This design was run with a modified .lib file in place of the original IHP SG13G2 PDK's. Gate delays, capacitances and power were changed (see the excerpt below), so these are not the results of the original IHP SG13G2. The PDK's .lef, .gds and wire RC files are unchanged.

### src/rtl/reg_scoreboard_if.sv
// Decode <-> scoreboard bundle: issue request, variable-latency completion, squash,
// and the hazard/status results returned to decode.
interface reg_scoreboard_if #(
  parameter int NREGS = 32,
  parameter int LATW  = 3
);
  localparam int RW = $clog2(NREGS);

  logic            req_valid;
  logic            req_use1;
  logic [RW-1:0]   req_src1;
  logic            req_use2;
  logic [RW-1:0]   req_src2;
  logic            req_wen;
  logic [RW-1:0]   req_dest;
  logic [LATW-1:0] req_lat;
  logic            cpl_valid;
  logic [RW-1:0]   cpl_dest;
  logic            squash;
  logic            stall;
  logic            issue;
  logic [RW:0]     pending_cnt;
  logic            idle;
  logic            cpl_err;

  modport master (
    output req_valid, req_use1, req_src1, req_use2, req_src2,
           req_wen, req_dest, req_lat, cpl_valid, cpl_dest, squash,
    input  stall, issue, pending_cnt, idle, cpl_err
  );

  modport slave (
    input  req_valid, req_use1, req_src1, req_use2, req_src2,
           req_wen, req_dest, req_lat, cpl_valid, cpl_dest, squash,
    output stall, issue, pending_cnt, idle, cpl_err
  );
endinterface

### src/rtl/reg_scoreboard.sv
// Per-register pending-write scoreboard for fixed and variable latency units;
// stall/issue are combinational, pending_cnt/idle/cpl_err are registered.
module reg_scoreboard #(
  parameter int NREGS  = 32,
  parameter int LATW   = 3,
  parameter int MAXVAR = 2,
  parameter int BYPASS = 1
) (
  input  logic            CLK,
  input  logic            RST,
  reg_scoreboard_if.slave sb
);
  localparam int RW = $clog2(NREGS);
  localparam int CW = RW + 1;

  logic [LATW-1:0]  cnt_q [NREGS];
  logic [LATW-1:0]  cnt_d [NREGS];
  logic [NREGS-1:0] var_q;
  logic [NREGS-1:0] var_d;
  logic [NREGS-1:0] busy;
  logic [NREGS-1:0] busy_d;
  logic [NREGS-1:0] rdy;
  logic [CW-1:0]    var_count;
  logic [CW-1:0]    var_post;
  logic [CW-1:0]    pend_d;
  logic [CW-1:0]    pend_q;
  logic             idle_q;
  logic             err_q;
  logic             last_vld;
  logic [RW-1:0]    last_dest;
  logic             cpl_hit;
  logic             raw1;
  logic             raw2;
  logic             waw;
  logic             strct;
  logic             stall_c;
  logic             issue_c;
  logic             wr_live;

  always_comb begin
    var_count = '0;
    for (int r = 0; r < NREGS; r++) begin
      busy[r] = (r != 0) && ((cnt_q[r] != '0) || var_q[r]);
      rdy[r]  = (r == 0) || !busy[r] ||
                ((BYPASS != 0) &&
                 (((cnt_q[r] == LATW'(1)) && !var_q[r]) ||
                  (var_q[r] && sb.cpl_valid && (sb.cpl_dest == RW'(r)))));
      var_count = var_count + CW'(var_q[r]);
    end
  end

  // A completion landing this cycle frees its variable slot for a same-cycle issue.
  assign cpl_hit  = sb.cpl_valid & var_q[sb.cpl_dest];
  assign var_post = var_count - CW'(cpl_hit);

  assign raw1  = sb.req_use1 & ~rdy[sb.req_src1];
  assign raw2  = sb.req_use2 & ~rdy[sb.req_src2];
  assign waw   = sb.req_wen & (sb.req_dest != '0) & busy[sb.req_dest];
  assign strct = sb.req_wen & (sb.req_lat == '0) & (var_post >= CW'(MAXVAR));

  assign stall_c = sb.req_valid & (raw1 | raw2 | waw | strct);
  assign issue_c = sb.req_valid & ~stall_c & ~sb.squash;
  assign wr_live = issue_c & sb.req_wen & (sb.req_dest != '0);

  always_comb begin
    pend_d = '0;
    for (int r = 0; r < NREGS; r++) begin
      cnt_d[r] = (cnt_q[r] != '0) ? (cnt_q[r] - LATW'(1)) : '0;
      var_d[r] = var_q[r] & ~(sb.cpl_valid && (sb.cpl_dest == RW'(r)));
      if (wr_live && (sb.req_dest == RW'(r))) begin
        if (sb.req_lat != '0) begin
          cnt_d[r] = sb.req_lat;
        end else begin
          var_d[r] = 1'b1;
        end
      end
      // The squashed write found its dest idle (WAW), so clearing fully undoes it.
      if (sb.squash && last_vld && (last_dest == RW'(r))) begin
        cnt_d[r] = '0;
        var_d[r] = 1'b0;
      end
      if (r == 0) begin
        cnt_d[r] = '0;
        var_d[r] = 1'b0;
      end
      busy_d[r] = (cnt_d[r] != '0) || var_d[r];
      pend_d    = pend_d + CW'(busy_d[r]);
    end
  end

  always_ff @(posedge CLK or posedge RST) begin
    if (RST) begin
      for (int r = 0; r < NREGS; r++) begin
        cnt_q[r] <= '0;
      end
      var_q     <= '0;
      pend_q    <= '0;
      idle_q    <= 1'b1;
      err_q     <= 1'b0;
      last_vld  <= 1'b0;
      last_dest <= '0;
    end else begin
      for (int r = 0; r < NREGS; r++) begin
        cnt_q[r] <= cnt_d[r];
      end
      var_q     <= var_d;
      pend_q    <= pend_d;
      idle_q    <= (pend_d == '0);
      err_q     <= err_q | (sb.cpl_valid & ~var_q[sb.cpl_dest]);
      last_vld  <= wr_live;
      last_dest <= sb.req_dest;
    end
  end

  assign sb.stall       = stall_c;
  assign sb.issue       = issue_c;
  assign sb.pending_cnt = pend_q;
  assign sb.idle        = idle_q;
  assign sb.cpl_err     = err_q;
endmodule

### src/flat_wrapper.sv
// flat-port wrapper written by rule: the top's interface ports become plain ports
module reg_scoreboard_flat 
#(
  parameter int NREGS  = 32,
  parameter int LATW   = 3,
  parameter int MAXVAR = 2,
  parameter int BYPASS = 1
)
  (CLK, RST, sb_req_valid, sb_req_use1, sb_req_src1, sb_req_use2, sb_req_src2, sb_req_wen, sb_req_dest, sb_req_lat, sb_cpl_valid, sb_cpl_dest, sb_squash, sb_stall, sb_issue, sb_pending_cnt, sb_idle, sb_cpl_err);
  reg_scoreboard_if #(.NREGS(NREGS), .LATW(LATW)) sb_i ();
  input  logic CLK;
  input  logic RST;
  input wire logic [$bits(sb_i.req_valid)-1:0] sb_req_valid;
  input wire logic [$bits(sb_i.req_use1)-1:0] sb_req_use1;
  input wire logic [$bits(sb_i.req_src1)-1:0] sb_req_src1;
  input wire logic [$bits(sb_i.req_use2)-1:0] sb_req_use2;
  input wire logic [$bits(sb_i.req_src2)-1:0] sb_req_src2;
  input wire logic [$bits(sb_i.req_wen)-1:0] sb_req_wen;
  input wire logic [$bits(sb_i.req_dest)-1:0] sb_req_dest;
  input wire logic [$bits(sb_i.req_lat)-1:0] sb_req_lat;
  input wire logic [$bits(sb_i.cpl_valid)-1:0] sb_cpl_valid;
  input wire logic [$bits(sb_i.cpl_dest)-1:0] sb_cpl_dest;
  input wire logic [$bits(sb_i.squash)-1:0] sb_squash;
  output wire logic [$bits(sb_i.stall)-1:0] sb_stall;
  output wire logic [$bits(sb_i.issue)-1:0] sb_issue;
  output wire logic [$bits(sb_i.pending_cnt)-1:0] sb_pending_cnt;
  output wire logic [$bits(sb_i.idle)-1:0] sb_idle;
  output wire logic [$bits(sb_i.cpl_err)-1:0] sb_cpl_err;
  assign sb_i.req_valid = sb_req_valid;
  assign sb_i.req_use1 = sb_req_use1;
  assign sb_i.req_src1 = sb_req_src1;
  assign sb_i.req_use2 = sb_req_use2;
  assign sb_i.req_src2 = sb_req_src2;
  assign sb_i.req_wen = sb_req_wen;
  assign sb_i.req_dest = sb_req_dest;
  assign sb_i.req_lat = sb_req_lat;
  assign sb_i.cpl_valid = sb_cpl_valid;
  assign sb_i.cpl_dest = sb_cpl_dest;
  assign sb_i.squash = sb_squash;
  assign sb_stall = sb_i.stall;
  assign sb_issue = sb_i.issue;
  assign sb_pending_cnt = sb_i.pending_cnt;
  assign sb_idle = sb_i.idle;
  assign sb_cpl_err = sb_i.cpl_err;
  reg_scoreboard #(.NREGS(NREGS), .LATW(LATW), .MAXVAR(MAXVAR), .BYPASS(BYPASS)) u_core (.CLK(CLK), .RST(RST), .sb(sb_i));
endmodule
### config.mk
export PLATFORM = ihp-sg13g2
export DESIGN_NAME = reg_scoreboard_flat
export DESIGN_NICKNAME = d
export VERILOG_FILES = /design/src/rtl/reg_scoreboard_if.sv /design/src/rtl/reg_scoreboard.sv /design/src/flat_wrapper.sv
export SDC_FILE = /design/constraint.sdc
export NUM_CORES = 1
export LEC_CHECK = 0
export BUFFER_PORTS_ARGS = -buffer_cell sg13g2_buf_2
export CELL_PAD_IN_SITES_DETAIL_PLACEMENT = 1
export CELL_PAD_IN_SITES_GLOBAL_PLACEMENT = 2
export CORE_MARGIN = 25
export CORE_UTILIZATION = 40
export CTS_CLUSTER_SIZE = 8
export DETAILED_ROUTE_END_ITERATION = 7
export LIB_FILES = /design/modified/sg13g2_stdcell_typ_1p20V_25C.lib
export PLACE_DENSITY = 0.79
export SETUP_SLACK_MARGIN = 0.02
export SLEW_MARGIN = 20
export SYNTH_ARGS = -nofsm -noshare
export SYNTH_HDL_FRONTEND = slang
export SYNTH_SLANG_ARGS = --single-unit
### constraint.sdc
create_clock -name CLK -period 15.5 [get_ports CLK]
set_input_delay 2.325 -clock CLK [delete_from_list [all_inputs] [get_ports CLK]]
set_output_delay 2.325 -clock CLK [all_outputs]
set_load 0.01 [all_outputs]
### ihp-sg13g2_excerpts/config.mk
# Excerpt of ihp-sg13g2/config.mk
# The design's config.mk overrides what is set with ?=.
export DONT_USE_CELLS += \
sg13g2_lgcp_1 \
sg13g2_sighold \
sg13g2_slgcp_1 \
sg13g2_dfrbp_2
export IO_PLACER_V ?= Metal2
export IO_PLACER_H ?= Metal3
export MIN_ROUTING_LAYER    ?= Metal2
export MAX_ROUTING_LAYER    ?= Metal5
### ihp-sg13g2_excerpts/tech.lef
# Excerpt of ihp-sg13g2/lef/sg13g2_tech.lef
LAYER Metal2
  TYPE ROUTING ;
  DIRECTION VERTICAL ;
  PITCH 0.48 ;
  WIDTH 0.20 ;
END Metal2
LAYER Metal3
  TYPE ROUTING ;
  DIRECTION HORIZONTAL ;
  PITCH 0.42 ;
  WIDTH 0.20 ;
END Metal3
LAYER Metal4
  TYPE ROUTING ;
  DIRECTION VERTICAL ;
  PITCH 0.48 ;
  WIDTH 0.20 ;
END Metal4
LAYER Metal5
  TYPE ROUTING ;
  DIRECTION HORIZONTAL ;
  PITCH 0.42 ;
  WIDTH 0.20 ;
END Metal5
# Excerpt of ihp-sg13g2/lef/sg13g2_stdcell.lef
SITE CoreSite
  CLASS CORE ;
  SIZE 0.48 BY 3.78 ;
END CoreSite
### ihp-sg13g2_excerpts/setRC.tcl
# Excerpt of ihp-sg13g2/setRC.tcl
# Resistance in kohm and capacitance in pF, per um of wire. Final timing uses extracted values instead.
set_layer_rc -layer Metal2 -resistance 2.53519E-03 -capacitance 1.69121E-04
set_layer_rc -layer Metal3 -resistance 1.54329E-03 -capacitance 1.82832E-04
set_layer_rc -layer Metal4 -resistance 6.31424E-04 -capacitance 1.66454E-04
set_layer_rc -layer Metal5 -resistance 6.84051E-04 -capacitance 8.57431E-05
set_wire_rc -signal -resistance 2.07259E-03 -capacitance 1.73072E-04
set_wire_rc -clock -resistance 2.48603E-03 -capacitance 1.44812E-04
### ihp-sg13g2_excerpts/modified/cells.lib
/* modified .lib: these are not the original PDK's values */
/* An excerpt, not the whole library; the values are the modified ones that the flow read. It holds,
   for a selection of cell families, the type with the most instances after synthesis (run 1). It
   also covers part of the worst setup path after synthesis (run 1). Delay tables are given for some
   arcs of that path, cut to the rows and columns near its slews and loads. Where several tables fit
   an arc's edges, the slowest sets its delay; tables that set no delay on this path are left out.
   Further tables are examples, with their first few index points only. Everything else is left out.
   */
/* /design/modified/sg13g2_stdcell_typ_1p20V_25C.lib (modified) */
library (sg13g2_stdcell_typ_1p20V_25C) {
  delay_model : table_lookup;
  capacitive_load_unit (1,pf);
  leakage_power_unit : "1pW";
  time_unit : "1ns";
  voltage_unit : "1V";
  input_threshold_pct_fall : 50;
  input_threshold_pct_rise : 50;
  nom_voltage : 1.2;
  output_threshold_pct_fall : 50;
  output_threshold_pct_rise : 50;
  slew_lower_threshold_pct_fall : 20;
  slew_lower_threshold_pct_rise : 20;
  slew_upper_threshold_pct_fall : 80;
  slew_upper_threshold_pct_rise : 80;
  power_lut_template (POWER_7x7ds1) {
    variable_1 : input_transition_time;
    variable_2 : total_output_net_capacitance;
  }
  lu_table_template (TIMING_DELAY_7x7ds1) {
    variable_1 : input_net_transition;
    variable_2 : total_output_net_capacitance;
  }
  power_lut_template (passive_POWER_7x1ds1) {
    variable_1 : input_transition_time;
  }
  cell (sg13g2_a21oi_1) {
    area : 9.072;
    cell_leakage_power : 175.15;
    pin (Y) {
      direction : "output";
      function : "!((A1*A2)+B1)";
    }
    pin (A1) {
      direction : "input";
      capacitance : 0.00213988;
      rise_capacitance : 0.00212;
      fall_capacitance : 0.00215976;
    }
    pin (A2) {
      direction : "input";
      capacitance : 0.00216514;
      rise_capacitance : 0.00219803;
      fall_capacitance : 0.00213224;
    }
    pin (B1) {
      direction : "input";
      capacitance : 0.00204359;
      rise_capacitance : 0.00209365;
      fall_capacitance : 0.00199353;
    }
  }
  cell (sg13g2_a221oi_1) {
    area : 14.5152;
    pin (Y) {
      direction : "output";
      function : "!((A1*A2)+(B1*B2)+C1)";
      timing () {
        related_pin : "A2";
        timing_sense : negative_unate;
        timing_type : combinational;
        when : "(A1 * !B1 * !B2 * !C1)";
        cell_fall (TIMING_DELAY_7x7ds1) {
          index_1 ("0.0186, 0.0966");
          index_2 ("0.001, 0.0234");
          values ( \
            "0.0618269, 0.173953", \
            "0.0990006, 0.21578" \
          );
        }
      }
    }
    pin (A1) {
      direction : "input";
      capacitance : 0.00210625;
      rise_capacitance : 0.00208829;
      fall_capacitance : 0.00212421;
    }
    pin (A2) {
      direction : "input";
      capacitance : 0.00213175;
      rise_capacitance : 0.00216604;
      fall_capacitance : 0.00209747;
    }
    pin (B1) {
      direction : "input";
      capacitance : 0.00207642;
      rise_capacitance : 0.00207051;
      fall_capacitance : 0.00208232;
    }
    pin (B2) {
      direction : "input";
      capacitance : 0.00214462;
      rise_capacitance : 0.00219053;
      fall_capacitance : 0.00209872;
    }
    pin (C1) {
      direction : "input";
      capacitance : 0.00202769;
      rise_capacitance : 0.00208269;
      fall_capacitance : 0.00197269;
    }
  }
  cell (sg13g2_and2_1) {
    area : 9.072;
    cell_leakage_power : 169.26;
    pin (X) {
      direction : "output";
      function : "(A*B)";
    }
    pin (A) {
      direction : "input";
      capacitance : 0.00226288;
      rise_capacitance : 0.00226449;
      fall_capacitance : 0.00226126;
    }
    pin (B) {
      direction : "input";
      capacitance : 0.00225715;
      rise_capacitance : 0.00230465;
      fall_capacitance : 0.00220964;
    }
  }
  cell (sg13g2_and4_1) {
    area : 14.5152;
    pin (X) {
      direction : "output";
      function : "(A*B*C*D)";
      timing () {
        related_pin : "B";
        timing_sense : positive_unate;
        timing_type : combinational;
        cell_fall (TIMING_DELAY_7x7ds1) {
          index_1 ("0.0186, 0.0966, 0.174");
          index_2 ("0.001, 0.0234, 0.039");
          values ( \
            "0.0683367, 0.125437, 0.160038", \
            "0.105466, 0.163577, 0.198369", \
            "0.130137, 0.189935, 0.224793" \
          );
        }
      }
    }
    pin (A) {
      direction : "input";
      capacitance : 0.0021091;
      rise_capacitance : 0.0020972;
      fall_capacitance : 0.00212099;
    }
    pin (B) {
      direction : "input";
      capacitance : 0.00222125;
      rise_capacitance : 0.00225193;
      fall_capacitance : 0.00219057;
    }
    pin (C) {
      direction : "input";
      capacitance : 0.00221716;
      rise_capacitance : 0.00225612;
      fall_capacitance : 0.00217819;
    }
    pin (D) {
      direction : "input";
      capacitance : 0.00222424;
      rise_capacitance : 0.00227161;
      fall_capacitance : 0.00217687;
    }
  }
  cell (sg13g2_buf_1) {
    area : 7.2576;
    cell_leakage_power : 191.952;
    pin (X) {
      direction : "output";
      function : "A";
      internal_power () {
        related_pin : "A";
        rise_power (POWER_7x7ds1) {
          index_1 ("0.0186, 0.0966");
          index_2 ("0.001, 0.0234, 0.039");
          values ( \
            "0.00371437, 0.00398087, 0.00397403", \
            "0.00353798, 0.00375642, 0.00380634" \
          );
        }
      }
    }
    pin (A) {
      direction : "input";
      capacitance : 0.00181071;
      rise_capacitance : 0.00183418;
      fall_capacitance : 0.00178724;
    }
  }
  cell (sg13g2_buf_2) {
    area : 9.072;
    pin (X) {
      direction : "output";
      function : "A";
      timing () {
        related_pin : "A";
        timing_sense : positive_unate;
        timing_type : combinational;
        cell_rise (TIMING_DELAY_7x7ds1) {
          index_1 ("0.0966, 0.174");
          index_2 ("0.001, 0.0468, 0.078");
          values ( \
            "0.0841576, 0.148251, 0.187596", \
            "0.10596, 0.171386, 0.210792" \
          );
        }
      }
    }
    pin (A) {
      direction : "input";
      capacitance : 0.00209541;
      rise_capacitance : 0.0021304;
      fall_capacitance : 0.00206042;
    }
  }
  cell (sg13g2_dfrbpq_1) {
    area : 48.9888;
    cell_leakage_power : 801.51;
    pin (Q) {
      direction : "output";
      function : "IQ";
      timing () {
        related_pin : "CLK";
        timing_sense : non_unate;
        timing_type : rising_edge;
        cell_rise (TIMING_DELAY_7x7ds1) {
          index_1 ("0.0186, 0.0966");
          index_2 ("0.001, 0.0234");
          values ( \
            "0.231342, 0.327903", \
            "0.286947, 0.384359" \
          );
        }
      }
    }
    pin (CLK) {
      direction : "input";
      capacitance : 0.00232653;
      rise_capacitance : 0.00249425;
      fall_capacitance : 0.00213085;
      internal_power () {
        rise_power (passive_POWER_7x1ds1) {
          index_1 ("0.0186, 0.0966");
          values ( \
            "0.00994212, 0.00959445" \
          );
        }
      }
    }
    pin (D) {
      direction : "input";
      capacitance : 0.00119248;
      rise_capacitance : 0.00118401;
      fall_capacitance : 0.00120096;
    }
    pin (RESET_B) {
      direction : "input";
      capacitance : 0.00427279;
      rise_capacitance : 0.00428114;
      fall_capacitance : 0.00426584;
    }
    ff (IQ,IQN) {
      clear : "RESET_B'";
      clocked_on : "CLK";
      next_state : "D";
    }
  }
  cell (sg13g2_inv_1) {
    area : 5.4432;
    cell_leakage_power : 83.1642;
    pin (Y) {
      direction : "output";
      function : "!(A)";
      timing () {
        related_pin : "A";
        timing_sense : negative_unate;
        timing_type : combinational;
        cell_rise (TIMING_DELAY_7x7ds1) {
          index_1 ("0.0186, 0.0966, 0.174");
          index_2 ("0.001, 0.0234, 0.039");
          values ( \
            "0.0193308, 0.0798031, 0.120449", \
            "0.0374434, 0.119736, 0.162001", \
            "0.0464917, 0.151368, 0.198563" \
          );
        }
      }
    }
    pin (A) {
      direction : "input";
      capacitance : 0.0026954;
      rise_capacitance : 0.00274405;
      fall_capacitance : 0.00264677;
    }
  }
  cell (sg13g2_mux2_1) {
    area : 18.144;
    cell_leakage_power : 384.289;
    pin (X) {
      direction : "output";
      function : "(!S*A0)+(S*A1)";
    }
    pin (A0) {
      direction : "input";
      capacitance : 0.00258591;
      rise_capacitance : 0.0026254;
      fall_capacitance : 0.00254641;
    }
    pin (A1) {
      direction : "input";
      capacitance : 0.00268269;
      rise_capacitance : 0.00272202;
      fall_capacitance : 0.00264336;
    }
    pin (S) {
      direction : "input";
      capacitance : 0.00469679;
      rise_capacitance : 0.00473983;
      fall_capacitance : 0.00465375;
    }
  }
  cell (sg13g2_mux4_1) {
    area : 38.1024;
    pin (X) {
      direction : "output";
      function : "(A0*(!S0*!S1))+(A1*(S0*!S1))+(A2*(!S0*S1))+(A3*(S0*S1))";
      timing () {
        related_pin : "S0";
        timing_sense : negative_unate;
        timing_type : combinational;
        when : "(A2 * !A3 * S1)";
        cell_rise (TIMING_DELAY_7x7ds1) {
          index_1 ("0.0186, 0.0966, 0.174");
          index_2 ("0.001, 0.0234");
          values ( \
            "0.275973, 0.402551", \
            "0.334536, 0.461626", \
            "0.374032, 0.500474" \
          );
        }
      }
    }
    pin (A0) {
      direction : "input";
      capacitance : 0.00258763;
      rise_capacitance : 0.00262807;
      fall_capacitance : 0.0025472;
    }
    pin (A1) {
      direction : "input";
      capacitance : 0.00256656;
      rise_capacitance : 0.00260451;
      fall_capacitance : 0.00252861;
    }
    pin (A2) {
      direction : "input";
      capacitance : 0.00258638;
      rise_capacitance : 0.0026252;
      fall_capacitance : 0.00254755;
    }
    pin (A3) {
      direction : "input";
      capacitance : 0.00264381;
      rise_capacitance : 0.00268155;
      fall_capacitance : 0.00260606;
    }
    pin (S0) {
      direction : "input";
      capacitance : 0.00767137;
      rise_capacitance : 0.00914251;
      fall_capacitance : 0.00620022;
    }
    pin (S1) {
      direction : "input";
      capacitance : 0.00466679;
      rise_capacitance : 0.00471817;
      fall_capacitance : 0.0046154;
    }
  }
  cell (sg13g2_nand2_1) {
    area : 7.2576;
    cell_leakage_power : 82.0581;
    pin (Y) {
      direction : "output";
      function : "!(A*B)";
    }
    pin (A) {
      direction : "input";
      capacitance : 0.00285707;
      rise_capacitance : 0.00289836;
      fall_capacitance : 0.00281578;
    }
    pin (B) {
      direction : "input";
      capacitance : 0.00294834;
      rise_capacitance : 0.00306507;
      fall_capacitance : 0.0028316;
    }
  }
  cell (sg13g2_nand2b_1) {
    area : 9.072;
    pin (Y) {
      direction : "output";
      function : "!(!A_N*B)";
      timing () {
        related_pin : "B";
        timing_sense : negative_unate;
        timing_type : combinational;
        cell_fall (TIMING_DELAY_7x7ds1) {
          index_1 ("0.0186, 0.0966, 0.174");
          index_2 ("0.001, 0.0234");
          values ( \
            "0.0511048, 0.178883", \
            "0.0825783, 0.226754", \
            "0.101825, 0.268422" \
          );
        }
      }
    }
    pin (A_N) {
      direction : "input";
      capacitance : 0.00221976;
      rise_capacitance : 0.00224938;
      fall_capacitance : 0.00219014;
    }
    pin (B) {
      direction : "input";
      capacitance : 0.00299512;
      rise_capacitance : 0.00311227;
      fall_capacitance : 0.00287797;
    }
  }
  cell (sg13g2_nor2_1) {
    area : 7.2576;
    cell_leakage_power : 127.702;
    pin (Y) {
      direction : "output";
      function : "!(A+B)";
      internal_power () {
        related_pin : "B";
        rise_power (POWER_7x7ds1) {
          index_1 ("0.0186, 0.0966, 0.174");
          index_2 ("0.001, 0.0234, 0.039");
          values ( \
            "0.0023832, 0.00282896, 0.00283163", \
            "0.0022942, 0.00255872, 0.00259661", \
            "0.00245861, 0.00253512, 0.00255543" \
          );
        }
      }
    }
    pin (A) {
      direction : "input";
      capacitance : 0.00255417;
      rise_capacitance : 0.00253023;
      fall_capacitance : 0.00257811;
    }
    pin (B) {
      direction : "input";
      capacitance : 0.00245201;
      rise_capacitance : 0.00251393;
      fall_capacitance : 0.00239009;
    }
  }
  cell (sg13g2_nor3_1) {
    area : 9.072;
    pin (Y) {
      direction : "output";
      function : "!(A+B+C)";
      timing () {
        related_pin : "A";
        timing_sense : negative_unate;
        timing_type : combinational;
        cell_rise (TIMING_DELAY_7x7ds1) {
          index_1 ("0.0186, 0.0966");
          index_2 ("0.001, 0.0234");
          values ( \
            "0.0844433, 0.303162", \
            "0.112574, 0.333282" \
          );
        }
      }
    }
    pin (A) {
      direction : "input";
      capacitance : 0.00252922;
      rise_capacitance : 0.00249491;
      fall_capacitance : 0.00256353;
    }
    pin (B) {
      direction : "input";
      capacitance : 0.0025387;
      rise_capacitance : 0.00253063;
      fall_capacitance : 0.00254678;
    }
    pin (C) {
      direction : "input";
      capacitance : 0.00243496;
      rise_capacitance : 0.00249999;
      fall_capacitance : 0.00236993;
    }
  }
  cell (sg13g2_o21ai_1) {
    area : 9.072;
    cell_leakage_power : 134.238;
    pin (Y) {
      direction : "output";
      function : "!((A1+A2)*B1)";
      timing () {
        related_pin : "A2";
        timing_sense : negative_unate;
        timing_type : combinational;
        cell_rise (TIMING_DELAY_7x7ds1) {
          index_1 ("0.0186, 0.0966");
          index_2 ("0.001, 0.0234, 0.039");
          values ( \
            "0.0783683, 0.289928, 0.433806", \
            "0.117783, 0.337669, 0.482019" \
          );
        }
      }
    }
    pin (A1) {
      direction : "input";
      capacitance : 0.00337155;
      rise_capacitance : 0.00346418;
      fall_capacitance : 0.00327892;
    }
    pin (A2) {
      direction : "input";
      capacitance : 0.0033406;
      rise_capacitance : 0.00352754;
      fall_capacitance : 0.00315366;
    }
    pin (B1) {
      direction : "input";
      capacitance : 0.00320963;
      rise_capacitance : 0.00329962;
      fall_capacitance : 0.00311964;
    }
  }
  cell (sg13g2_or2_1) {
    area : 9.072;
    cell_leakage_power : 158.555;
    pin (X) {
      direction : "output";
      function : "(A+B)";
    }
    pin (A) {
      direction : "input";
      capacitance : 0.00182687;
      rise_capacitance : 0.00181988;
      fall_capacitance : 0.00183386;
    }
    pin (B) {
      direction : "input";
      capacitance : 0.00169987;
      rise_capacitance : 0.00173823;
      fall_capacitance : 0.0016615;
    }
  }
  cell (sg13g2_or3_1) {
    area : 12.7008;
    pin (X) {
      direction : "output";
      function : "(A+B+C)";
      timing () {
        related_pin : "A";
        timing_sense : positive_unate;
        timing_type : combinational;
        cell_fall (TIMING_DELAY_7x7ds1) {
          index_1 ("0.0186, 0.0966, 0.174");
          index_2 ("0.001, 0.0234");
          values ( \
            "0.154239, 0.241174", \
            "0.185569, 0.272684", \
            "0.207439, 0.295926" \
          );
        }
      }
    }
    pin (A) {
      direction : "input";
      capacitance : 0.00191973;
      rise_capacitance : 0.00192756;
      fall_capacitance : 0.00191191;
    }
    pin (B) {
      direction : "input";
      capacitance : 0.00187045;
      rise_capacitance : 0.00189764;
      fall_capacitance : 0.00184325;
    }
    pin (C) {
      direction : "input";
      capacitance : 0.00177828;
      rise_capacitance : 0.00184955;
      fall_capacitance : 0.00170702;
    }
  }
  cell (sg13g2_tielo) {
    area : 7.2576;
    cell_leakage_power : 103.548;
    pin (L_LO) {
      direction : "output";
      function : "0";
    }
  }
  cell (sg13g2_xnor2_1) {
    area : 14.5152;
    cell_leakage_power : 358.371;
    pin (Y) {
      direction : "output";
      function : "!(A^B)";
    }
    pin (A) {
      direction : "input";
      capacitance : 0.00562179;
      rise_capacitance : 0.00565498;
      fall_capacitance : 0.0055886;
    }
    pin (B) {
      direction : "input";
      capacitance : 0.00508831;
      rise_capacitance : 0.00510961;
      fall_capacitance : 0.00506701;
    }
  }
  cell (sg13g2_xor2_1) {
    area : 14.5152;
    pin (X) {
      direction : "output";
      function : "(A^B)";
      timing () {
        related_pin : "B";
        timing_sense : positive_unate;
        timing_type : combinational;
        when : "!A";
        cell_rise (TIMING_DELAY_7x7ds1) {
          index_1 ("0.0186, 0.0966, 0.174");
          index_2 ("0.001, 0.0234");
          values ( \
            "0.0673729, 0.183012", \
            "0.0955584, 0.213152", \
            "0.114721, 0.232384" \
          );
        }
      }
    }
    pin (A) {
      direction : "input";
      capacitance : 0.00574527;
      rise_capacitance : 0.00581365;
      fall_capacitance : 0.00567688;
    }
    pin (B) {
      direction : "input";
      capacitance : 0.00513561;
      rise_capacitance : 0.00521677;
      fall_capacitance : 0.00505445;
    }
  }
}
Results with the modified .lib:
# The excerpt's cells in the synthesized netlist (run 1)
# synth_cell_usage
cell	n	total_area_um2
buf_1	262	1901.5
nor2_1	226	1640.2
a21oi_1	179	1623.9
dfrbpq_1	137	6711.5
nand2_1	135	979.8
o21ai_1	113	1025.1
nor3_1	97	880.0
xnor2_1	76	1103.2
inv_1	73	397.4
nand2b_1	66	598.8
a221oi_1	56	812.9
and2_1	49	444.5
buf_2	33	299.4
or2_1	33	299.4
mux2_1	24	435.5
mux4_1	22	838.3
and4_1	19	275.8
xor2_1	17	246.8
or3_1	14	177.8
tielo	1	7.3
types not in the excerpt (21)	281	3484.4
total	1913	24183.0

# Worst setup path after synthesis (run 1), arc by arc
# OpenSTA, ideal clock, no wires.
# synth_launch
path_type	input to output
input_arrival_ns	2.3250
# synth_arcs
cell	pins	edge_in_out	in_slew_ns	fanout	load_cap_pF	cell_delay_ns	t_out_ns
buf_8	A to X	fall to fall	0.0000	4	0.0179	0.0541	2.3791
buf_4	A to X	fall to fall	0.0195	10	0.0298	0.0746	2.4536
mux4_1	S0 to X	fall to rise	0.0336	1	0.0031	0.2992	2.7528
nand2b_1	B to Y	rise to fall	0.0564	2	0.0051	0.0910	2.8438
and4_1	B to X	fall to fall	0.0640	1	0.0028	0.0947	2.9385
buf_4	A to X	fall to fall	0.0243	8	0.0251	0.0737	3.0123
a221oi_1	A2 to Y	fall to rise	0.0307	1	0.0018	0.1464	3.1587
buf_1	A to X	rise to rise	0.1043	2	0.0041	0.0848	3.2435
buf_1	A to X	rise to rise	0.0273	10	0.0221	0.1037	3.3472
a221oi_1	A2 to Y	rise to fall	0.0886	1	0.0018	0.0994	3.4466
or4_1	B to X	fall to fall	0.0731	1	0.0032	0.2416	3.6882
o21ai_1	A2 to Y	fall to rise	0.0494	3	0.0093	0.1732	3.8613
xor2_1	B to X	rise to rise	0.1735	5	0.0164	0.1956	4.0569
xor2_1	B to X	rise to fall	0.1559	3	0.0083	0.1101	4.1670
or3_1	A to X	fall to fall	0.0810	1	0.0021	0.1835	4.3505
a221oi_1	B1 to Y	fall to rise	0.0368	1	0.0021	0.1252	4.4757
buf_2	A to X	rise to rise	0.1099	4	0.0136	0.1057	4.5814
a21oi_1	A2 to Y	rise to fall	0.0386	1	0.0028	0.0661	4.6475
buf_4	A to X	fall to fall	0.0564	7	0.0266	0.0886	4.7361
nor3_1	A to Y	fall to rise	0.0325	2	0.0046	0.1244	4.8604
and2_1	B to X	rise to rise	0.1144	1	0.0100	0.1334	4.9938
# synth_capture
arrival_time_ns	4.9938
required_time_ns	13.1750
path_slack_ns	8.1812

Results with the modified .lib:
==> metrics.md, run 1 <==
| Metric | Value |
|---|---|
| CP arrival | `9.26 ns` |
| Main synth FF type | `dfrbpq_1` |
| PwrDens | `36.7 mW/mm^2` |
| R2R Path Start | `u_core.var_q[27]$_DFF_PP0_` |
| Well Taps | `0` |
| Post-route DRC | `0` |
| Wire length on Metal4 | `3590 um` |
| Core ar. | `0.0593 sq mm` |
| # port buffers | `39` |
| Die H | `296 um` |
| Setup crit start kind | `input port` |
| # rows | `64` |
| Mapped Nets | `1944` |
| Clock buffer depth | `3` |
| Mean Syn Cell Area | `12.6 sq um` |
| Tot GR Track Use | `9.98%` |
| First DRT Iteration DRCs | `976` |
| CP dominant cell by count | `xnor2_1` |
| Root buffer cell | `buf_8` |
| Gpl congestion | `0.530` |
| CTS tree | `built` |
| Largest net degree at the start of global routing | `17` |
| Cell variety after synth | `41` |
| RSZ-0062 raised after global routing | `no` |
| Routed len/inst | `38.2 um` |
| Hold Violations, Final | `0` |
| Top-area cell type share of the netlist area | `27.8%` |
| Worst Reg-to-Reg Cells | `28` |
| Worst min path class | `reg2reg` |
| Initial Util | `40.8%` |
| Cells after synthesis | `1913` |
| Via/cell ratio | `7.36` |
| Die area | `0.0875 sq mm` |
| Metal3 wire length | `29600 um` |
| Metal2 WL | `34500 um` |
| Worst-Skew Late Latency | `0.31 ns` |
| CP max FO | `8` |
| Clk sinks | `137` |
| Final non-filler cell total | `1781` |
| Share of cells above drive strength 1 | `6.29%` |
| Final setup viols | `0` |
| Min-delay src | `u_core.cnt_q[66]$_DFF_PP0_` |
| Routed wire length | `68000 um` |
| Layout fillers | `4328` |
| Peak Freq | `109 MHz` |
| NumNets Final | `1805` |
| Slew Viols, Final | `0` |
| Final period util | `59.0%` |
| Slowest cell on the critical path | `nor4_1` |
| Max-fanout violation count | `1` |
| Die X | `296 um` |
| Yosys top cell by area | `dfrbpq_1` |
| YS warnings | `1` |
| R2R setup slack | `8.34 ns` |
| Post-cts resize count | `0` |
| Critical path endpoint category | `register` |
| I/O Pins | `41` |
| # hold bufs at CTS | `0` |
| WHS Endpoint | `u_core.cnt_q[66]$_DFF_PP0_` |
| Worst path required time | `15.62 ns` |
| DR pass1 iterations | `5` |
| First-pass GRT wire length | `100000 um` |
| Max Cap Viol | `0` |
| Worst slew pin tran | `0.947 ns` |
| Final worst path period need | `9.14 ns` |
| GRT overflow | `0` |
| Number of routed nets with antenna violations | `0` |
| Max incr delay on CP | `0.69 ns` |
| CP Class | `in2reg` |
| Slew HR | `62.2%` |
| Vias | `13109` |
| Run status | `complete, but fails checks` |
| Hold path cells | `3` |
| Vias in the first global route | `13083` |
| Failing checks | `max-fanout violations` |
| Synth area leaders | `dfrbpq_1, buf_1, nor2_1, a21oi_1, xnor2_1` |
| H-tree lvl count | `5` |
| Mapped Area | `0.0242 sq mm` |
| Buffer and inverter count on the worst path | `4` |
| Register area share after synthesis | `27.8%` |
| Postcts setup bufs | `0` |
| Cell leakage power | `3760 nW` |
| Worst R2R End | `u_core.sb.pending_cnt[3]$_DFF_PP0_` |
| Setup Skew | `0.00661 ns` |
| Setup TNS | `0 ns` |
| Cts bufs inserted | `49` |
| Peak VDD IR | `1.10 mV` |
| Antenna fix cells | `0` |
| Clk pin slew, worst setup/hold paths | `0.02 ns` |
| Antenna violations before repair | `0` |
| Top delay family on crit path | `compound AO/OA/AOI/OAI gates` |
| Seq cells post-synth | `137` |
| Cell total after placement | `1723` |
| Final HPWL DP | `55400 um` |
| Area Growth Syn to Fin | `-0.443%` |
[cell usage after synthesis, types with 2 or more instances]
cell type,count
buf_16,2
nand3b_1,16
nor3_2,2
xor2_1,17
o21ai_1,113
a21oi_1,179
buf_4,14
xnor2_1,76
nand2b_1,66
nand2_2,5
nor2b_1,22
inv_1,73
a22oi_1,29
or2_1,33
a221oi_1,56
mux4_1,22
nor2_1,226
a21oi_2,2
nand3_1,36
and2_1,49
or4_1,30
and4_1,19
a21o_1,32
dfrbpq_1,137
buf_8,7
a21o_2,2
or3_1,14
nor4_1,35
buf_1,262
nand2_1,135
nor3_1,97
and3_1,9
nor2_2,3
nor4_2,7
nand4_1,25
mux2_1,24
buf_2,33
[placed cells by master, fill, tap and decap left out, types with 66 or more instances in the layout]
| master | instances |
|---|---|
| a21oi_1 | 179 |
| buf_1 | 89 |
| dfrbpq_1 | 137 |
| inv_1 | 82 |
| nand2_1 | 135 |
| nand2b_1 | 66 |
| nor2_1 | 226 |
| nor3_1 | 97 |
| o21ai_1 | 113 |
| xnor2_1 | 76 |
[cell type report]
| cell class | count | area, sq um | share of cell area (%) |
|---|---|---|---|
| Multi-Input combinational cell | 1383 | 14400 | 59.8 |
| Sequential cell | 137 | 6710 | 27.9 |
| Clock buffer | 49 | 1500 | 6.25 |
| Timing Repair Buffer | 128 | 1000 | 4.15 |
| Inverter | 74 | 405 | 1.68 |
| Clock inverter | 9 | 49.0 | 0.203 |
| Tie cell | 1 | 7.26 | 0.0301 |
[worst min-delay path, cell delays in order (launching register included)]
cell and delay (ns):
dfrbpq_1 0.27, nor2_1 0.05, a21oi_1 0.05, nor2_1 0.03
[state kept, by name, indices dropped and copies added (netlist names)]
register / cells
u_core.last_dest: 5
u_core.sb.pending_cnt: 5
u_core.sb.cpl_err: 1
u_core.cnt_q: 93
u_core.var_q: 31
u_core.sb.idle: 1
u_core.last_vld: 1
[layer usage]
metal   part of all wire, %  global-route usage (%)  vias up
Metal5                 0.49                  0.0969        -
Metal3                   43                    15.5      416
Metal2                   51                    24.7     6340
Metal1                    -                       -     6329
Metal4                  5.3                   0.560       24
[where the power goes]
part / switching, mW / internal, mW
Clock: 0.121 / 0.200
Combinational: 0.0751 / 0.0400
Sequential: 0.00515 / 0.440
[worst max-delay path by stage]
stage	cells past startpoint	startpoint	end
after floorplan	21	sb_cpl_dest[1]	sb_issue
after global placement	31	sb_cpl_dest[0]	u_core.sb.pending_cnt[3]$_DFF_PP0_
after detailed placement	30	sb_cpl_dest[0]	u_core.sb.pending_cnt[3]$_DFF_PP0_
after CTS	30	sb_cpl_dest[0]	u_core.sb.pending_cnt[3]$_DFF_PP0_
after global routing	30	sb_cpl_dest[0]	u_core.sb.pending_cnt[4]$_DFF_PP0_
final	30	sb_cpl_dest[0]	u_core.sb.pending_cnt[3]$_DFF_PP0_
[kinds of logic after synthesis]
| group | Yosys count | synth area share, % |
|---|---|---|
| other cells | 1 | 0.0300 |
| simple gates | 830 | 31.1 |
| xor+xnor | 93 | 5.58 |
| compound gates | 413 | 17.5 |
| mux | 47 | 5.35 |
| buf+inv | 392 | 12.7 |
| flops | 137 | 27.8 |
[per-stage QoR]
step / cell area [sq um] / utilization (%) / setup WS, ns / total power [mW] / hold slack, ns
after floorplan: 24200 / - / 8.18 / 0.530 / 0.414
after global placement: 22500 / 38.0 / 6.35 / 0.561 / 0.444
after detailed placement: 22500 / 38.0 / 6.10 / 0.563 / 0.446
after CTS: 24100 / 40.6 / 6.43 / 0.882 / 0.455
after global routing: 24100 / 40.6 / 5.70 / 0.914 / 0.468
final: 24100 / 40.6 / 6.36 / 0.885 / 0.456
Note: power is estimated with default switching activity, not from simulation.
==> run 2, diff against run 1 <==
--- a/config.mk
+++ b/config.mk
@@ -9,11 +9,11 @@
 export CELL_PAD_IN_SITES_DETAIL_PLACEMENT = 1
 export CELL_PAD_IN_SITES_GLOBAL_PLACEMENT = 2
 export CORE_MARGIN = 25
-export CORE_UTILIZATION = 40
+export CORE_UTILIZATION = 37
 export CTS_CLUSTER_SIZE = 8
 export DETAILED_ROUTE_END_ITERATION = 7
 export LIB_FILES = /design/modified/sg13g2_stdcell_typ_1p20V_25C.lib
-export PLACE_DENSITY = 0.79
+export PLACE_DENSITY = 0.77
 export SETUP_SLACK_MARGIN = 0.02
 export SLEW_MARGIN = 20
 export SYNTH_ARGS = -nofsm -noshare
==> constraint.sdc (replaced) <==
create_clock -name CLK -period 8.4 [get_ports CLK]
set_input_delay 1.26 -clock CLK [delete_from_list [all_inputs] [get_ports CLK]]
set_output_delay 1.26 -clock CLK [all_outputs]
set_load 0.01 [all_outputs]
Results with the modified .lib:
==> metrics.md, run 2 (synthesis results as in run 1) <==
| Metric | Value |
|---|---|
| Share of cells above drive strength 1 | `6.24%` |
| Failing checks | `max-fanout violations` |
| GRT overflow | `0` |
| Fin area | `0.0242 sq mm` |
| Placed inst area | `0.0226 sq mm` |
| Setup TNS | `0 ns` |
| Routed len/inst | `38.6 um` |
| Cts bufs inserted | `49` |
| RSZ-0062 raised after global routing | `no` |
| Largest net degree at the start of global routing | `17` |
| First DRT Iteration DRCs | `1074` |
| Post-route DRC | `0` |
| Commonest non-fill, non-tap cell in the layout | `nor2_1` |
| Routed wire length | `69300 um` |
| Area of the multi-input gates | `0.0144 sq mm` |
| Critical path endpoint category | `register` |
| Max FFs per register | `93` |
| Antenna violations before repair | `0` |
| Biggest register | `u_core.cnt_q` |
| Core ar. | `0.0646 sq mm` |
| Largest regs | `u_core.cnt_q: 93 flops, u_core.var_q: 31 flops` |
| PwrDens | `67.4 mW/mm^2` |
| First-pass GRT wire length | `101000 um` |
| Worst path required time | `8.52 ns` |
| Layout fillers | `4773` |
| Gpl congestion | `0.521` |
| Max Cap Viol | `0` |
| Setup Skew | `0.00608 ns` |
| Final setup viols | `0` |
| Clk sinks | `137` |
| Clock buffer depth | `3` |
| # rows | `67` |
| Die X | `306 um` |
| Worst-Skew Late Latency | `0.31 ns` |
| Slew HR | `70.1%` |
| Well Taps | `0` |
| CP arrival | `7.83 ns` |
| Tot GR Track Use | `9.55%` |
| Clk pin slew, worst setup/hold paths | `0.02 ns` |
| Max incr delay on CP | `0.48 ns` |
| Slowest cell on the critical path | `a221oi_1` |
| Slew Viols, Final | `0` |
| # hold bufs at CTS | `0` |
| Metal2 WL | `34900 um` |
| Postcts setup bufs | `0` |
| Cell leakage power | `4310 nW` |
| Max-fanout violation count | `1` |
| Die H | `306 um` |
| Peak VDD IR | `1.83 mV` |
| Antenna fix cells | `0` |
| CP max FO | `8` |
| Die area | `0.0934 sq mm` |
| Setup crit start kind | `input port` |
| Root buffer cell | `buf_8` |
| Final worst path period need | `7.71 ns` |
| Via/cell ratio | `7.41` |
| Area Growth Syn to Fin | `0.00770%` |
| Run status | `complete, but fails checks` |
| Number of routed nets with antenna violations | `0` |
| Post-cts resize count | `0` |
| Hold Violations, Final | `0` |
| NumNets Final | `1820` |
| Final HPWL DP | `57000 um` |
| H-tree lvl count | `5` |
| Peak Freq | `130 MHz` |
| Sequential cell area | `0.00671 sq mm` |
| Vias | `13314` |
| I/O Pins | `41` |
| Vias in the first global route | `13198` |
| Worst min path class | `reg2reg` |
| Worst slew pin tran | `0.751 ns` |
| Wire length on Metal4 | `3850 um` |
| CP Class | `in2reg` |
| # port buffers | `39` |
| CTS tree | `built` |
| DR pass1 iterations | `5` |
| Metal3 wire length | `30500 um` |
| Final period util | `91.8%` |
| Commonest cells after routing, fill and taps aside | `nor2_1, a21oi_1, dfrbpq_1` |
| Initial Util | `37.5%` |
-- run 2: path summary, 6_finish.rpt --
path                                       startpoint                                  to  slack (ns)  depth (start not counted)
setup / recovery                       sb_cpl_dest[0]  u_core.sb.pending_cnt[3]$_DFF_PP0_        0.69                         30
hold / removal             u_core.cnt_q[66]$_DFF_PP0_          u_core.cnt_q[66]$_DFF_PP0_        0.47                          3
setup reg to reg           u_core.var_q[27]$_DFF_PP0_  u_core.sb.pending_cnt[3]$_DFF_PP0_        1.36                         28
hold reg to reg            u_core.cnt_q[66]$_DFF_PP0_          u_core.cnt_q[66]$_DFF_PP0_        0.47                          3
max in group asynchronous                         RST           u_core.var_q[5]$_DFF_PP0_        6.10                          7
min in group asynchronous                         RST          u_core.cnt_q[27]$_DFF_PP0_        1.32                          2
-- run 2: worst max-delay path: cells and delay by family --
| family | cells | cell delay (ns) |
|---|---|---|
| compound gates | 12 | 3.12 |
| xor+xnor | 8 | 1.45 |
| simple gates | 6 | 1.27 |
| buf+inv | 3 | 0.38 |
| mux | 1 | 0.34 |
-- run 2: power by group --
part / switching [mW] / internal [mW]
sequential: 0.00994 / 0.812
clock: 0.220 / 0.369
combinational: 0.141 / 0.0741
total: 0.372 / 1.26
-- run 2: through the flow --
stage | hold WS (ns) | worst slack, ns | instances | util [%] | power [mW]
6_report | 0.473 | 0.689 | 1796 | 37.5 | 1.63
5_1_grt | 0.507 | 0.130 | 1796 | 37.5 | 1.68
4_1_cts | 0.465 | 0.834 | 1796 | 37.5 | 1.62
3_5_place_dp | 0.457 | 0.531 | 1738 | 35.1 | 1.04
3_3_place_gp | 0.448 | 0.755 | 1738 | 35.1 | 1.04
2_1_floorplan | 0.414 | 2.15 | 1913 | - | 0.978
-- run 2: layout make-up --
cell class | count | share of cell area, %
Tie cell | 1 | 0.0300
Multi-Input combinational cell | 1383 | 59.5
Timing Repair Buffer | 143 | 4.58
Sequential cell | 137 | 27.7
Inverter | 74 | 1.67
Clock buffer | 49 | 6.22
Clock inverter | 9 | 0.203
-- run 2: per-layer routing --
metal   part of all wire (%)  global-route usage [%]  up-vias
Metal2                    50                    23.6     6495
Metal4                   5.6                   0.594        8
Metal3                    44                    14.9      457
Metal5                 0.079                       0        -
Metal1                     -                       -     6354
==> run 3, diff against run 2 <==
--- a/config.mk
+++ b/config.mk
@@ -13,7 +13,7 @@
 export CTS_CLUSTER_SIZE = 8
 export DETAILED_ROUTE_END_ITERATION = 7
 export LIB_FILES = /design/modified/sg13g2_stdcell_typ_1p20V_25C.lib
-export PLACE_DENSITY = 0.77
+export PLACE_DENSITY_LB_ADDON = 0.1
 export SETUP_SLACK_MARGIN = 0.02
 export SLEW_MARGIN = 20
 export SYNTH_ARGS = -nofsm -noshare
Results with the modified .lib:
==> metrics.md, run 3 (synthesis results as in run 1) <==
| Metric | Value |
|---|---|
| Run status | `complete, but fails checks` |
| Failing checks | `max-fanout violations` |
| RSZ-0062 raised after global routing | `no` |
| First DRT Iteration DRCs | `955` |
| Clock power share | `36.8%` |
| Final HPWL DP | `61400 um` |
| Initial Util | `37.5%` |
| Hold path cells | `1` |
| Max Cap Viol | `0` |
| Area Growth Syn to Fin | `0.225%` |
| R2R setup slack | `1.36 ns` |
| R2R Path Start | `u_core.var_q[27]$_DFF_PP0_` |
| Crit path depth | `30` |
| Worst min path class | `reg2reg` |
| Max FFs per register | `93` |
| # rows | `67` |
| Final period util | `89.8%` |
| DR pass1 iterations | `5` |
| Peak VDD IR | `1.49 mV` |
| Die H | `306 um` |
| # hold bufs at CTS | `0` |
| Slew Viols, Final | `0` |
| Number of routed nets with antenna violations | `0` |
| Worst path required time | `8.52 ns` |
| Well Taps | `0` |
| Final worst path period need | `7.54 ns` |
| Setup crit start kind | `input port` |
| CTS tree | `built` |
| Max incr delay on CP | `0.47 ns` |
| Switching Share | `23.6%` |
| Worst R2R End | `u_core.sb.pending_cnt[3]$_DFF_PP0_` |
| Worst Reg-to-Reg Cells | `28` |
| Worst Setup EP | `u_core.sb.pending_cnt[3]$_DFF_PP0_` |
| Largest regs | `u_core.cnt_q: 93 flops, u_core.var_q: 31 flops` |
| Cell leakage power | `4330 nW` |
| Metal2 WL | `39200 um` |
| Hold Violations, Final | `0` |
| Share of cells above drive strength 1 | `6.33%` |
| Routed wire length | `74700 um` |
| Commonest cells after routing, fill and taps aside | `nor2_1, a21oi_1, dfrbpq_1` |
| Wire length on Metal4 | `2700 um` |
| Vias | `13285` |
| Critical path endpoint category | `register` |
| Max-fanout violation count | `1` |
| Top delay family on crit path | `compound AO/OA/AOI/OAI gates` |
| Peak Freq | `133 MHz` |
| First-pass GRT wire length | `107000 um` |
| Gpl congestion | `0.481` |
| Worst-Skew Late Latency | `0.31 ns` |
| Cts bufs inserted | `49` |
| CP dominant cell by count | `xnor2_1` |
| Worst slew pin tran | `0.776 ns` |
| Via/cell ratio | `7.37` |
| Setup TNS | `0 ns` |
| Antenna fix cells | `0` |
| Die X | `306 um` |
| GRT overflow | `0` |
| Commonest non-fill, non-tap cell in the layout | `nor2_1` |
| Largest net degree at the start of global routing | `17` |
| Metal3 wire length | `32600 um` |
| Clock buffer depth | `3` |
| Layout fillers | `4726` |
| Clk pin slew, worst setup/hold paths | `0.02 ns` |
| Biggest register | `u_core.cnt_q` |
| CP max FO | `8` |
| Vias in the first global route | `13283` |
| PwrDens | `68.1 mW/mm^2` |
| Post-route DRC | `0` |
| Setup Skew | `0.00996 ns` |
| # port buffers | `39` |
| Reg power frac | `49.9%` |
| Die area | `0.0934 sq mm` |
| Buffer and inverter count on the worst path | `3` |
| Root buffer cell | `buf_8` |
| Slew HR | `69.0%` |
| H-tree lvl count | `5` |
| Antenna violations before repair | `0` |
| I/O Pins | `41` |
| Core ar. | `0.0646 sq mm` |
| Fin util | `37.5%` |
| Tot GR Track Use | `10.3%` |
| Internal | `1.26 mW` |
| Logic pwr share | `13.3%` |
| Final setup viols | `0` |
| P_sw | `0.390 mW` |
| CP arrival | `7.66 ns` |
| Routed len/inst | `41.4 um` |
| CP Class | `in2reg` |
| Clk sinks | `137` |
| Slowest cell on the critical path | `a21oi_1` |
| Crit. Startpoint | `sb_cpl_dest[0]` |
| NumNets Final | `1826` |
run 3: layout make-up:
cell class	count	area [sq um]	area share, %
inverters	74	405	1.67
tie cells	1	7.26	0.0299
multi-input cells	1383	14400	59.4
clock buffers	49	1500	6.21
repair buffers	149	1150	4.76
clock inverters	9	49.0	0.202
flip-flops and latches	137	6710	27.7
run 3: worst min path at each step:
stage                                start                          end
3_3_place_gp   u_core.sb.cpl_err$_DFF_PP0_  u_core.sb.cpl_err$_DFF_PP0_
3_5_place_dp   u_core.sb.cpl_err$_DFF_PP0_  u_core.sb.cpl_err$_DFF_PP0_
6_report       u_core.sb.cpl_err$_DFF_PP0_  u_core.sb.cpl_err$_DFF_PP0_
5_1_grt        u_core.sb.cpl_err$_DFF_PP0_  u_core.sb.cpl_err$_DFF_PP0_
4_1_cts        u_core.sb.cpl_err$_DFF_PP0_  u_core.sb.cpl_err$_DFF_PP0_
2_1_floorplan   u_core.cnt_q[66]$_DFF_PP0_   u_core.cnt_q[66]$_DFF_PP0_
run 3: power by group through the flow:
stage / clock [mW] / sequential (mW) / combinational (mW)
6_report: 0.607 / 0.823 / 0.220
3_3_place_gp: 0 / 0.829 / 0.217
3_5_place_dp: 0 / 0.829 / 0.219
4_1_cts: 0.605 / 0.823 / 0.220
5_1_grt: 0.638 / 0.824 / 0.243
2_1_floorplan: 0 / 0.823 / 0.155
run 3: per-layer routing:
metal / vias to the layer above / share of wire (%) / GRT usage, %
Metal1: 6365 / - / -
Metal2: 6577 / 53 / 25.9
Metal3: 339 / 44 / 16.1
Metal4: 4 / 3.6 / 0.320
Metal5: - / 0.19 / 0.0513
run 3: worst reg2reg max path, delay by kind of cell, from the launching register on:
| family | cells | stage delay (ns) |
|---|---|---|
| AO/OA/AOI/OAI | 11 | 2.48 |
| XOR/XNOR | 11 | 2.34 |
| flip-flops | 1 | 0.47 |
| multiplexers | 1 | 0.47 |
| AND/OR/NAND/NOR | 5 | 1.12 |
run 3: timing repair:
action                     4_1_cts  5_1_grt
setup buffers                    0        4
setup endpoints to repair        0        3
gates resized for setup          0        1
run 3: per-stage QoR:
stage | area [sq um] | worst slack, ns | hold slack [ns] | total power, mW | cells
2_1_floorplan | 24200 | 2.15 | 0.414 | 0.978 | 1913
4_1_cts | 24200 | 0.608 | 0.417 | 1.65 | 1798
3_5_place_dp | 22600 | 0.252 | 0.407 | 1.05 | 1740
5_1_grt | 24200 | 0.189 | 0.438 | 1.71 | 1802
3_3_place_gp | 22600 | 0.610 | 0.404 | 1.05 | 1740
6_report | 24200 | 0.857 | 0.407 | 1.65 | 1802
